$ cat src/rtl/arbiter_4req_hold.sv
// arbiter_4req_hold: four-requester bus arbiter with multi-cycle grant hold.
//   clk       - system clock, rising edge
//   rst       - synchronous active-high reset
//   req[3:0]  - request lines, held high for the whole transaction
//   rr_en     - 0: fixed priority (3>2>1>0), 1: round-robin; used only when arbitrating
//   gnt[3:0]  - registered one-hot grant, zero when idle
//   gnt_id    - index of current grantee, holds last value when idle
//   gnt_valid - high whenever a grant is active
//   timeout   - one-cycle pulse when a grant is preempted by the hold limit
module arbiter_4req_hold #(
  parameter int unsigned MAX_HOLD = 8,
  parameter int unsigned CW       = 8
) (
  input  logic       clk,
  input  logic       rst,
  input  logic [3:0] req,
  input  logic       rr_en,
  output logic [3:0] gnt,
  output logic [1:0] gnt_id,
  output logic       gnt_valid,
  output logic       timeout
);

  typedef enum logic {IDLE, GRANT} state_e;

  state_e        state_q, state_d;
  logic [CW-1:0] hold_cnt_q, hold_cnt_d;
  logic [1:0]    last_id_q, last_id_d;
  logic [3:0]    gnt_q, gnt_d;
  logic [1:0]    gnt_id_q, gnt_id_d;
  logic          gnt_valid_q, gnt_valid_d;
  logic          timeout_q, timeout_d;

  logic          do_grant;
  logic [3:0]    cand;
  logic [3:0]    others;
  logic          holder_req;
  logic          at_limit;
  logic [1:0]    win;

  // Priority encode over the candidate set. Later loop iterations overwrite
  // earlier ones, so the last match in scan order is the highest priority.
  function automatic logic [1:0] pick_winner(input logic [3:0] c,
                                             input logic       rr,
                                             input logic [1:0] last);
    logic [1:0] w;
    logic [1:0] idx;
    w = '0;
    if (rr) begin
      // Offsets 3..0 from last+1: offset 0 (last+1) is written last and wins.
      for (int unsigned k = 0; k < 4; k++) begin
        idx = last + 2'(3 - k) + 2'd1;
        if (c[idx]) w = idx;
      end
    end else begin
      for (int unsigned i = 0; i < 4; i++) begin
        if (c[i]) w = 2'(i);
      end
    end
    return w;
  endfunction

  always_comb begin
    state_d     = state_q;
    hold_cnt_d  = hold_cnt_q;
    last_id_d   = last_id_q;
    gnt_d       = gnt_q;
    gnt_id_d    = gnt_id_q;
    gnt_valid_d = gnt_valid_q;
    timeout_d   = 1'b0;
    do_grant    = 1'b0;
    cand        = '0;

    holder_req = req[gnt_id_q];
    // Other requesters with the current holder masked out.
    others     = req & ~(4'b0001 << gnt_id_q);
    at_limit   = (hold_cnt_q == CW'(MAX_HOLD - 1));

    case (state_q)
      IDLE: begin
        if (|req) begin
          do_grant = 1'b1;
          cand     = req;
        end
      end
      GRANT: begin
        if (!holder_req) begin
          if (|others) begin
            do_grant = 1'b1;
            cand     = others;
          end else begin
            state_d     = IDLE;
            gnt_d       = '0;
            gnt_valid_d = 1'b0;
          end
        end else if (!at_limit) begin
          hold_cnt_d = hold_cnt_q + 1'b1;
        end else if (|others) begin
          do_grant  = 1'b1;
          cand      = others;
          timeout_d = 1'b1;
        end
        // Lone holder at the limit: keep the grant, counter stays saturated.
      end
      default: state_d = IDLE;
    endcase

    win = pick_winner(cand, rr_en, last_id_q);
    if (do_grant) begin
      state_d     = GRANT;
      gnt_d       = 4'b0001 << win;
      gnt_id_d    = win;
      gnt_valid_d = 1'b1;
      last_id_d   = win;
      hold_cnt_d  = '0;
    end
  end

  always_ff @(posedge clk) begin
    if (rst) begin
      state_q     <= IDLE;
      hold_cnt_q  <= '0;
      last_id_q   <= 2'd3;
      gnt_q       <= '0;
      gnt_id_q    <= '0;
      gnt_valid_q <= 1'b0;
      timeout_q   <= 1'b0;
    end else begin
      state_q     <= state_d;
      hold_cnt_q  <= hold_cnt_d;
      last_id_q   <= last_id_d;
      gnt_q       <= gnt_d;
      gnt_id_q    <= gnt_id_d;
      gnt_valid_q <= gnt_valid_d;
      timeout_q   <= timeout_d;
    end
  end

  assign gnt       = gnt_q;
  assign gnt_id    = gnt_id_q;
  assign gnt_valid = gnt_valid_q;
  assign timeout   = timeout_q;

endmodule

$ cat config.mk
export PLATFORM = ihp-sg13g2
export DESIGN_NAME = arbiter_4req_hold
export DESIGN_NICKNAME = d
export VERILOG_FILES = /design/src/rtl/arbiter_4req_hold.sv
export SDC_FILE = /design/constraint.sdc
export NUM_CORES = 1
export LEC_CHECK = 0
export ABC_AREA = 1
export BUFFER_PORTS_ARGS = -buffer_cell sg13g2_buf_2
export CAP_MARGIN = 20
export CORE_ASPECT_RATIO = 1.1
export CORE_MARGIN = 30
export CORE_UTILIZATION = 48
export DETAILED_ROUTE_END_ITERATION = 8
export HOLD_SLACK_MARGIN = 0.05
export PLACE_DENSITY = 0.79
export SLEW_MARGIN = 20
export SYNTH_ARGS = -nofsm -noshare
export SYNTH_HDL_FRONTEND = slang
export SYNTH_SLANG_ARGS = --single-unit
$ cat constraint.sdc
create_clock -name clk -period 1.5 [get_ports clk]
set_input_delay 0.225 -clock clk [delete_from_list [all_inputs] [get_ports clk]]
set_output_delay 0.225 -clock clk [all_outputs]
set_load 0.01 [all_outputs]
==> results of run 1 <==
[power by group through the flow]
stage | logic, W | clock network [W] | registers, W
after floorplan | 0.000200 | 0 | 0.000767
after global placement | 0.000282 | 0 | 0.000765
after detailed placement | 0.000294 | 0 | 0.000768
after CTS | 0.000318 | 0.000177 | 0.000758
after global routing | 0.000399 | 0.000194 | 0.000761
final | 0.000362 | 0.000174 | 0.000759
[critical path, stage by stage (launching register included)]
cell,delay (ns)
dfrbpq_2,0.24
inv_2,0.04
nand2_2,0.05
nor2b_2,0.07
nor2_2,0.04
nand2_2,0.04
nand3_1,0.13
buf_1,0.11
buf_2,0.09
nor2_2,0.07
nand2_2,0.06
inv_2,0.04
nand2_2,0.05
inv_2,0.04
nand2_2,0.05
inv_2,0.04
nand2_2,0.05
inv_2,0.05
nand2_2,0.06
xor2_1,0.10
nor2_1,0.06
[how the worst min path moves through the flow]
stage	from	to	slack (ns)	depth (start not counted)
after CTS	rst	gnt[2]$_SDFFE_PP0P_	0.19	2
after global placement	gnt[1]$_SDFFE_PP0P_	gnt[1]$_SDFFE_PP0P_	0.29	2
after global routing	rst	gnt[2]$_SDFFE_PP0P_	0.19	2
after detailed placement	gnt_valid$_SDFFE_PP0P_	gnt_valid$_SDFFE_PP0P_	0.29	2
final	rst	gnt[2]$_SDFFE_PP0P_	0.20	2
after floorplan	hold_cnt_q[1]$_SDFFE_PP0P_	hold_cnt_q[1]$_SDFFE_PP0P_	0.30	2
[flip-flops by register name (all words and copies together) (netlist names)]
name and cells:
hold_cnt_q 8, gnt 4, gnt_id 2, last_id_q 2, gnt_valid 1, state_q 1
timeout 1
[metrics by stage]
stage	utilization	total power [W]	std cells	hold WS, ns
after CTS	0.615	0.00125	225	0.187
after global placement	0.582	0.00105	209	0.291
final	0.650	0.00130	234	0.203
after global routing	0.650	0.00135	234	0.191
after floorplan	-	0.000968	182	0.300
after detailed placement	0.582	0.00106	209	0.293
[cells by family (layout without fill, tap and decap cells)]
| kind of cell | after synthesis | in the layout | share of synthesized area |
|---|---|---|---|
| xor gates and xnor gates | 2 | 2 | 0.0133 |
| DFF | 19 | 19 | 0.426 |
| other | 1 | 19 | 0.00333 |
| buffers and inverters | 27 | 79 | 0.0773 |
| and+or+nand+nor | 93 | 93 | 0.378 |
| AOI/OAI and AO/OA | 22 | 22 | 0.101 |
[layout make-up]
class / instances / area [sq um]
inverters: 25 / 152
tie cells: 19 / 138
flip-flops and latches: 19 / 934
repair buffers: 48 / 385
multi-input cells: 117 / 1160
clock buffers: 5 / 45.4
fillers: 243 / 1520
clock inverters: 1 / 5.44
[layout by cell type, fill, tap and decap left out, types with 2 or more instances in the layout]
| master | n |
|---|---|
| dfrbpq_1 | 17 |
| nand3_1 | 15 |
| nor3_1 | 6 |
| inv_2 | 9 |
| nor2_2 | 9 |
| a21oi_1 | 12 |
| nor3_2 | 4 |
| o21ai_1 | 4 |
| nand2_1 | 15 |
| buf_2 | 21 |
| dfrbpq_2 | 2 |
| nor4_1 | 2 |
| nand2b_1 | 2 |
| nor2b_2 | 3 |
| buf_1 | 31 |
| nand2_2 | 22 |
| nor2_1 | 11 |
| inv_1 | 17 |
| tiehi | 19 |
| a21oi_2 | 4 |
[Yosys cell counts]
cell / n
nand4_1: 1
nand3b_1: 1
xor2_1: 1
nor2b_2: 2
buf_1: 1
nand2_2: 14
a21o_1: 1
o21ai_1: 4
buf_4: 1
nand3_1: 15
a21oi_1: 13
tiehi: 1
nor4_1: 2
a21oi_2: 3
inv_1: 19
nor3_1: 9
nand2_1: 23
nor2b_1: 2
nor2_2: 3
inv_2: 6
dfrbpq_1: 19
nor3_2: 1
a22oi_1: 1
nand2b_1: 3
xnor2_1: 1
nor2_1: 17
[routing by layer]
metal,up-vias,global-route usage,part of all wire,wire length (microns)
Metal5,-,0,0,0
Metal4,0,0.00111,0.036,160
Metal3,35,0.0479,0.38,1680
Metal2,572,0.0971,0.59,2620
Metal1,662,-,-,-
[repair_timing]
| item | 4_1_cts | 5_1_grt |
|---|---|---|
| pin swaps | 4 | 10 |
| resized for setup | 6 | 21 |
| setup buffers | 10 | 9 |
| setup endpoints to repair | 8 | 16 |
==> impl_metrics.tcl, run 1 <==
set metrics [dict create \
    vias 1269 \
    switchingPower_w 0.000348 \
    yosysSeqAreaShare 0.426 \
    grt-ovfl-total 0 \
    grt_max_degree 9 \
    ios 15 \
    dp_hpwl_microns 3210 \
    cp.required_ns 1.57 \
    violations "setup timing" \
    drive_above_1_share 0.325 \
    yosysTopAreaCellShare 0.426 \
    die-area_sq_um 16200 \
    startpoint "gnt_id[1]$_SDFFE_PP0P_" \
    row_count 18 \
    portBuffers 14 \
    power.share.combinational 0.279 \
    cts_sinks 19 \
    start_kind "register" \
    hold_class "in -> reg" \
    rr_startpoint "gnt_id[1]$_SDFFE_PP0P_" \
    synth_area_sq_um 2180 \
    firstDrtPassIters 4 \
    routedWlPerCell_microns 19.0 \
    cts_made_buffers 5 \
    seqPwrFrac 0.586 \
    postCtsHoldBufs 0 \
    ir_drop_v 0.00346 \
    avgSynthCellArea_sq_um 13.3 \
    grt_pass1_vias 1146 \
    finalHoldViolCount 0 \
    finalWorstSetupSlack_ns -0.0953 \
    die_h_microns 131 \
    ff2ff_setup_slack_ns -0.1 \
    wl_microns 4450 \
    syn2layout_area_growth_pct 29.3 \
    r2r_cells 20 \
    num_antenna_cells 0 \
    gp_congestion 0.531 \
    yosysUniqueCellTypes 26 \
    first_iter_violations 41 \
    worst-setup-path-type "reg -> reg" \
    p_int_w 0.000947 \
    rsz0062_at_grt "true" \
    nets 242 \
    pre_cts_ws_ns -0.0754 \
    antenna_found_initial 0 \
    setup_violations 7 \
    slew_headroom 0.903 \
    clk_path_buf_depth 2 \
    slew_violations 0 \
    drc 0 \
    tightest_slew_ns 0.243 \
    post-route-cell-area_sq_um 2820 \
    path_max_fanout 7 \
    ys.warnings.count 1 \
    via_per_inst 5.42 \
    htreeDepth 2 \
    clockRootBuffer "buf_2" \
    synth-seq-cells 19 \
    cp.arrival_ns 1.66 \
    drv_fanout 0 \
    grt_pass1_wl_microns 6600 \
    syn_inst 164 \
    yosys.area.top_type "dfrbpq_1" \
    clkSlewWorstSetupHoldPaths_ns 0.06 \
    place_area_sq_um 2530 \
    max_clock_freq_mhz 627 \
    detail-route-antenna-nets 0 \
    swShare 0.269 \
    ys_top_cells_by_area "dfrbpq_1 (43%), nand2_1 (7.6%), nand2_2 (7.0%)" \
    fin_tns_setup_ns -0.414 \
    end_kind "register" \
    tap-cell-count 0 \
    endpoint "hold_cnt_q[7]$_SDFFE_PP0P_" \
    core_sq_um 4340 \
    die_x_microns 124 \
    timing.rr.end "hold_cnt_q[7]$_SDFFE_PP0P_" \
    grt_use_total 0.0351 \
    status "finished, violations left" \
    timing.final.crit_share 1.06 \
    p_clk_frac 0.134 \
    worst_clock_skew_ns 0.00443 \
    power.density_nw_per_um2 459 \
    fin_crit_ns 1.60 \
    cts_tree "built" \
    initial_core_util 0.503 \
    cap_violations 0 \
    clk_latency_ns 0.19 \
    cellLeakagePower_nw 106 \
]
No activity file was read; power rests on OpenSTA's default activity.
==> inputs of run 2 (changes only) <==
--- a/config.mk
+++ b/config.mk
@@ -9,12 +9,11 @@
 export BUFFER_PORTS_ARGS = -buffer_cell sg13g2_buf_2
 export CAP_MARGIN = 20
 export CORE_ASPECT_RATIO = 1.1
-export CORE_MARGIN = 30
 export CORE_UTILIZATION = 48
+export CTS_CLUSTER_SIZE = 4
 export DETAILED_ROUTE_END_ITERATION = 8
 export HOLD_SLACK_MARGIN = 0.05
 export PLACE_DENSITY = 0.79
-export SLEW_MARGIN = 20
 export SYNTH_ARGS = -nofsm -noshare
 export SYNTH_HDL_FRONTEND = slang
 export SYNTH_SLANG_ARGS = --single-unit
==> run 2 against run 1 <==
  * The run still ends with setup timing unresolved
  * Die area fell by 35%
  * Non-clock buffer count fell by 5
  * Via count fell by 3.7%
  * Setup slack improved by 0.031 ns
  * Cell area fell by 3.1%
  * Fmax rose by 2.0%
  * Sequential power barely moved
  * Total power fell by 2.4%
==> impl_metrics.tcl, run 2 (synthesis results as in run 1) <==
set metrics [dict create \
    finalWorstSetupSlack_ns -0.0644 \
    end_kind "register" \
    busiest_layer "Metal2" \
    postCtsHoldBufs 0 \
    slew_headroom 0.912 \
    dp.cells 217 \
    htreeDepth 2 \
    post-route-cell-area_sq_um 2730 \
    hold_class "in -> reg" \
    initial_core_util 0.503 \
    power.density_nw_per_um2 462 \
    firstDrtPassIters 4 \
    cellLeakagePower_nw 109 \
    grt_use_metal2 0.174 \
    clk_path_buf_depth 2 \
    worst-setup-path-type "reg -> reg" \
    die_x_microns 99.3 \
    die-area_sq_um 10500 \
    setup_violations 5 \
    die_h_microns 106 \
    vias 1222 \
    swShare 0.266 \
    antenna_found_initial 0 \
    row_count 18 \
    grt_max_degree 9 \
    clockRootBuffer "buf_2" \
    slew_violations 0 \
    ios 15 \
    timing.final.crit_share 1.04 \
    place_area_sq_um 2590 \
    final_cell_count_no_fill 229 \
    tap-cell-count 0 \
    cts_made_buffers 5 \
    seqPwrFrac 0.599 \
    grtUsagemetal4 0 \
    routedWlPerCell_microns 17.9 \
    worst_hold_slack_ns 0.185 \
    largest_reg_flops 8 \
    ir_drop_v 0.00796 \
    final_cell_mix "buf_1 (27), nand2_1 (20), buf_2 (20)" \
    tightest_slew_ns 0.221 \
    grt_pass1_wl_microns 6880 \
    fin_crit_ns 1.56 \
    drv_fanout 0 \
    clkSlewWorstSetupHoldPaths_ns 0.06 \
    status "finished, violations left" \
    gp_congestion 0.478 \
    layout_commonest_cell "buf_1" \
    worst_clock_skew_ns 0.00772 \
    portBuffers 14 \
    cts_tree "built" \
    dp_hpwl_microns 3290 \
    finalHoldViolCount 0 \
    grt-ovfl-total 0 \
    max_clock_freq_mhz 639 \
    nets 237 \
    cts_sinks 19 \
    power.share.combinational 0.258 \
    p_clk_frac 0.143 \
    top_register "hold_cnt_q" \
    finalPower_w 0.00126 \
    grt_use_total 0.0606 \
    via_per_inst 5.34 \
    first_iter_violations 60 \
    num_antenna_cells 0 \
    cp.arrival_ns 1.64 \
    grt_pass1_vias 1216 \
    path_max_fanout 8 \
    metal3_usage 0.0797 \
    syn2layout_area_growth_pct 25.3 \
    start_kind "register" \
    p_int_w 0.000929 \
    wl_microns 4100 \
    drive_above_1_share 0.271 \
    cp.required_ns 1.57 \
    switchingPower_w 0.000336 \
    violations "setup timing" \
    clk_latency_ns 0.20 \
    drc 0 \
    cap_violations 0 \
    rsz0062_at_grt "true" \
    core_sq_um 4340 \
    detail-route-antenna-nets 0 \
]
run 2: cell types whose count changed in the layout (fill, tap and decap cells not counted), sizes merged:
cell  previous run  this run
buf             53        48
run 2: worst paths after layout:
kind	slack, ns	depth (start not counted)	startpoint	end
max reg2reg	-0.06	17	gnt_id[1]$_SDFFE_PP0P_	gnt[2]$_SDFFE_PP0P_
min	0.19	2	rst	gnt_id[1]$_SDFFE_PP0P_
max	-0.06	17	gnt_id[1]$_SDFFE_PP0P_	gnt[2]$_SDFFE_PP0P_
min reg2reg	0.31	2	gnt_valid$_SDFFE_PP0P_	gnt_valid$_SDFFE_PP0P_
run 2: layout make-up:
| cell class | count | area, sq um |
|---|---|---|
| Clock buffer | 5 | 45.4 |
| Clock inverter | 1 | 5.44 |
| Fill cell | 252 | 1610 |
| Inverter | 25 | 152 |
| Multi-Input combinational cell | 117 | 1110 |
| Sequential cell | 19 | 938 |
| Tie cell | 19 | 138 |
| Timing Repair Buffer | 43 | 347 |
run 2: layer usage:
metal | up-vias | wire length, microns
Metal1 | 648 | -
Metal2 | 533 | 2430
Metal3 | 41 | 1490
Metal4 | 0 | 184
Metal5 | - | 0
run 2: repair_timing:
item / in CTS / in global routing
endpoints found under the setup margin: 8 / 17
setup buffers: 2 / 4
resized for setup: 3 / 11
gates cloned: 0 / 0
pin swaps: 3 / 7
run 2: critical path, stage by stage (launching register included):
cell and delay, ns:
dfrbpq_2 0.24, inv_2 0.04, nand2_2 0.04, nor2b_2 0.03, nor2_2 0.06, nand2_2 0.06
nand3_1 0.07, buf_4 0.13, nand3_1 0.14, nand3_1 0.08, nand2_2 0.06, nand2_2 0.04
nand2_2 0.04, nand2_2 0.03, nand3_1 0.16, nand2_2 0.09, nand2_2 0.06, a21oi_2 0.06
run 2: power groups by stage:
stage               Combinational, W  Clock (W)  Sequential, W
floorplan                   0.000200          0       0.000767
global placement            0.000294          0       0.000763
detailed placement          0.000305          0       0.000765
CTS                         0.000308   0.000186       0.000756
global route                0.000363   0.000211       0.000760
finish                      0.000326   0.000181       0.000758
run 2: through the flow:
step	utilization	setup WS, ns	setup TNS (ns)
after floorplan	-	0.0758	0
after global placement	0.597	-0.00900	-0.00900
after detailed placement	0.597	-0.0731	-0.287
after CTS	0.613	-0.0111	-0.0222
after global routing	0.629	-0.179	-1.68
final	0.629	-0.0644	-0.214
==> inputs of run 3 (changes only) <==
--- a/config.mk
+++ b/config.mk
@@ -14,6 +14,7 @@
 export DETAILED_ROUTE_END_ITERATION = 8
 export HOLD_SLACK_MARGIN = 0.05
 export PLACE_DENSITY = 0.79
+export SLEW_MARGIN = 15
 export SYNTH_ARGS = -nofsm -noshare
 export SYNTH_HDL_FRONTEND = slang
 export SYNTH_SLANG_ARGS = --single-unit
==> constraint.sdc (replaced) <==
create_clock -name clk -period 1.5 [get_ports clk]
set_input_delay 0.075 -clock clk [delete_from_list [all_inputs] [get_ports clk]]
set_output_delay 0.075 -clock clk [all_outputs]
set_load 0.01 [all_outputs]
==> run 3 against run 2 <==
  * Hold slack worse by 0.15 ns
  * First-iteration DRC count up 22%
  * Global-route usage down 0.16 points
  * Combinational power up 3%
  * Critical path depth down 2
  * Count of clock-buffer cells in the layout unchanged
  * Cell area up 1.5%
  * Clock skew down 0.0056 ns
  * The flow still finishes with violations (setup timing)
  * Largest cell class unchanged
  * Sequential cell count unchanged
  * Fmax up 0.76%
  * Sequential power about the same
  * Critical path type unchanged
  * Cell count up 1.3%
==> impl_metrics.tcl, run 3 (synthesis results as in run 1) <==
set metrics [dict create \
    status "finished, violations left" \
    violations "setup timing" \
    p_clk_frac 0.140 \
    slew_headroom 0.902 \
    via_per_inst 5.20 \
    hold_class "in -> reg" \
    hold_end "gnt[2]$_SDFFE_PP0P_" \
    drc 0 \
    vias 1207 \
    die_x_microns 99.3 \
    dp_hpwl_microns 3250 \
    dp.cells 213 \
    final_cell_mix "buf_1 (31), nand2_2 (19), inv_1 (19), buf_2 (19), tiehi (19)" \
    num_antenna_cells 0 \
    seqPwrFrac 0.595 \
    timing.rr.end "gnt[1]$_SDFFE_PP0P_" \
    wl_microns 4160 \
    grt-ovfl-total 0 \
    fin_crit_ns 1.55 \
    worst-setup-path-type "reg -> reg" \
    nets 240 \
    die_h_microns 106 \
    first_iter_violations 73 \
    timing.final.crit_share 1.04 \
    power.density_nw_per_um2 459 \
    hp-start "rst" \
    htreeDepth 2 \
    cts_made_buffers 5 \
    end_kind "register" \
    p_int_w 0.000935 \
    clkSlewWorstSetupHoldPaths_ns 0.06 \
    rr_startpoint "gnt_id[1]$_SDFFE_PP0P_" \
    routedWlPerCell_microns 17.9 \
    power.share.combinational 0.265 \
    drv_fanout 0 \
    cts_tree "built" \
    r2r_cells 15 \
    grt_use_total 0.0589 \
    grt_pass1_wl_microns 6570 \
    ir_drop_v 0.00346 \
    cts_sinks 19 \
    gp_congestion 0.453 \
    final_core_util 0.639 \
    rsz0062_at_grt "true" \
    switchingPower_w 0.000339 \
    final_cell_count_no_fill 232 \
    grt_max_degree 9 \
    cp.arrival_ns 1.63 \
    tap-cell-count 0 \
    max_clock_freq_mhz 644 \
    cap_violations 0 \
    finalWorstSetupSlack_ns -0.0526 \
    firstDrtPassIters 4 \
    setup_violations 5 \
    largest_reg_flops 8 \
    cellLeakagePower_nw 106 \
    core_sq_um 4340 \
    clk_path_buf_depth 2 \
    antenna_found_initial 0 \
    worst_clock_skew_ns 0.00207 \
    top_register "hold_cnt_q" \
    clockRootBuffer "buf_2" \
    tightest_slew_ns 0.246 \
    path_max_fanout 8 \
    die-area_sq_um 10500 \
    ff2ff_setup_slack_ns -0.05 \
    slew_violations 0 \
    drive_above_1_share 0.284 \
    ios 15 \
    swShare 0.266 \
    finalHoldViolCount 0 \
    portBuffers 14 \
    layout_commonest_cell "buf_1" \
    clk_latency_ns 0.19 \
    grt_pass1_vias 1165 \
    syn2layout_area_growth_pct 27.1 \
    hold_depth 2 \
    row_count 18 \
    cp.required_ns 1.57 \
    detail-route-antenna-nets 0 \
    initial_core_util 0.503 \
    start_kind "register" \
]
==> run 3: timing repair <==
action,CTS,global route
resized for setup,11,7
endpoints found under the setup margin,8,17
cloned,0,0
setup buffers,4,10
hold endpoints to repair,3,3
pin swaps,8,6
==> run 3: final cells by class <==
class | count | area [sq um]
fill | 256 | 1570
multi-input combinational | 117 | 1130
sequential | 19 | 936
timing repair buffer | 46 | 367
inverter | 25 | 149
tie | 19 | 138
clock buffer | 5 | 45.4
clock inverter | 1 | 5.44
==> run 3: worst max-delay path by stage <==
stage / endpoint / slack, ns / depth (start not counted) / from
finish: gnt[1]$_SDFFE_PP0P_ / -0.05 / 15 / gnt_id[1]$_SDFFE_PP0P_
global route: gnt[0]$_SDFFE_PP0P_ / -0.18 / 16 / gnt_id[0]$_SDFFE_PP0P_
CTS: gnt[3]$_SDFFE_PP0P_ / -0.01 / 15 / gnt_id[1]$_SDFFE_PP0P_
detailed placement: gnt[0]$_SDFFE_PP0P_ / -0.11 / 16 / gnt_id[0]$_SDFFE_PP0P_
global placement: gnt[0]$_SDFFE_PP0P_ / -0.01 / 16 / gnt_id[1]$_SDFFE_PP0P_
floorplan: gnt[2]$_SDFFE_PP0P_ / 0.08 / 17 / gnt_id[0]$_SDFFE_PP0P_
==> run 3: worst max-delay path, cell delays in order (launching register included) <==
cell and delay (ns):
dfrbpq_2 0.24, nand2_2 0.07, nor2_2 0.07, nor2_2 0.04
nand2_2 0.04, nand3_1 0.14, buf_4 0.14, nand3_1 0.07
nand4_1 0.15, buf_1 0.10, nand2_2 0.04, nand2_2 0.04
nand3_1 0.07, buf_1 0.09, nand3_1 0.07, a21oi_1 0.07
==> run 3: metal layers <==
layer	GRT usage	wire, microns
Metal5	0	0
Metal4	0.00377	270
Metal3	0.0726	1450
Metal2	0.172	2430
==> run 3: power groups by stage <==
stage	clock (W)	sequential (W)	combinational, W
2_1_floorplan	0	0.000767	0.000200
4_1_cts	0.000184	0.000756	0.000326
6_report	0.000179	0.000758	0.000337
5_1_grt	0.000201	0.000761	0.000375
3_5_place_dp	0	0.000765	0.000310
3_3_place_gp	0	0.000763	0.000296
==> run 3: metrics by stage <==
step	TNS [ns]	area (sq um)	power [W]	hold WS, ns	setup WS [ns]
final	-0.198	2770	0.00127	0.0368	-0.0526
after global routing	-1.74	2770	0.00134	0.0144	-0.182
after CTS	-0.0167	2690	0.00127	0.0277	-0.0127
after detailed placement	-0.385	2560	0.00107	0.235	-0.111
after global placement	-0.0146	2560	0.00106	0.238	-0.0146
after floorplan	0	2310	0.000968	0.201	0.0758
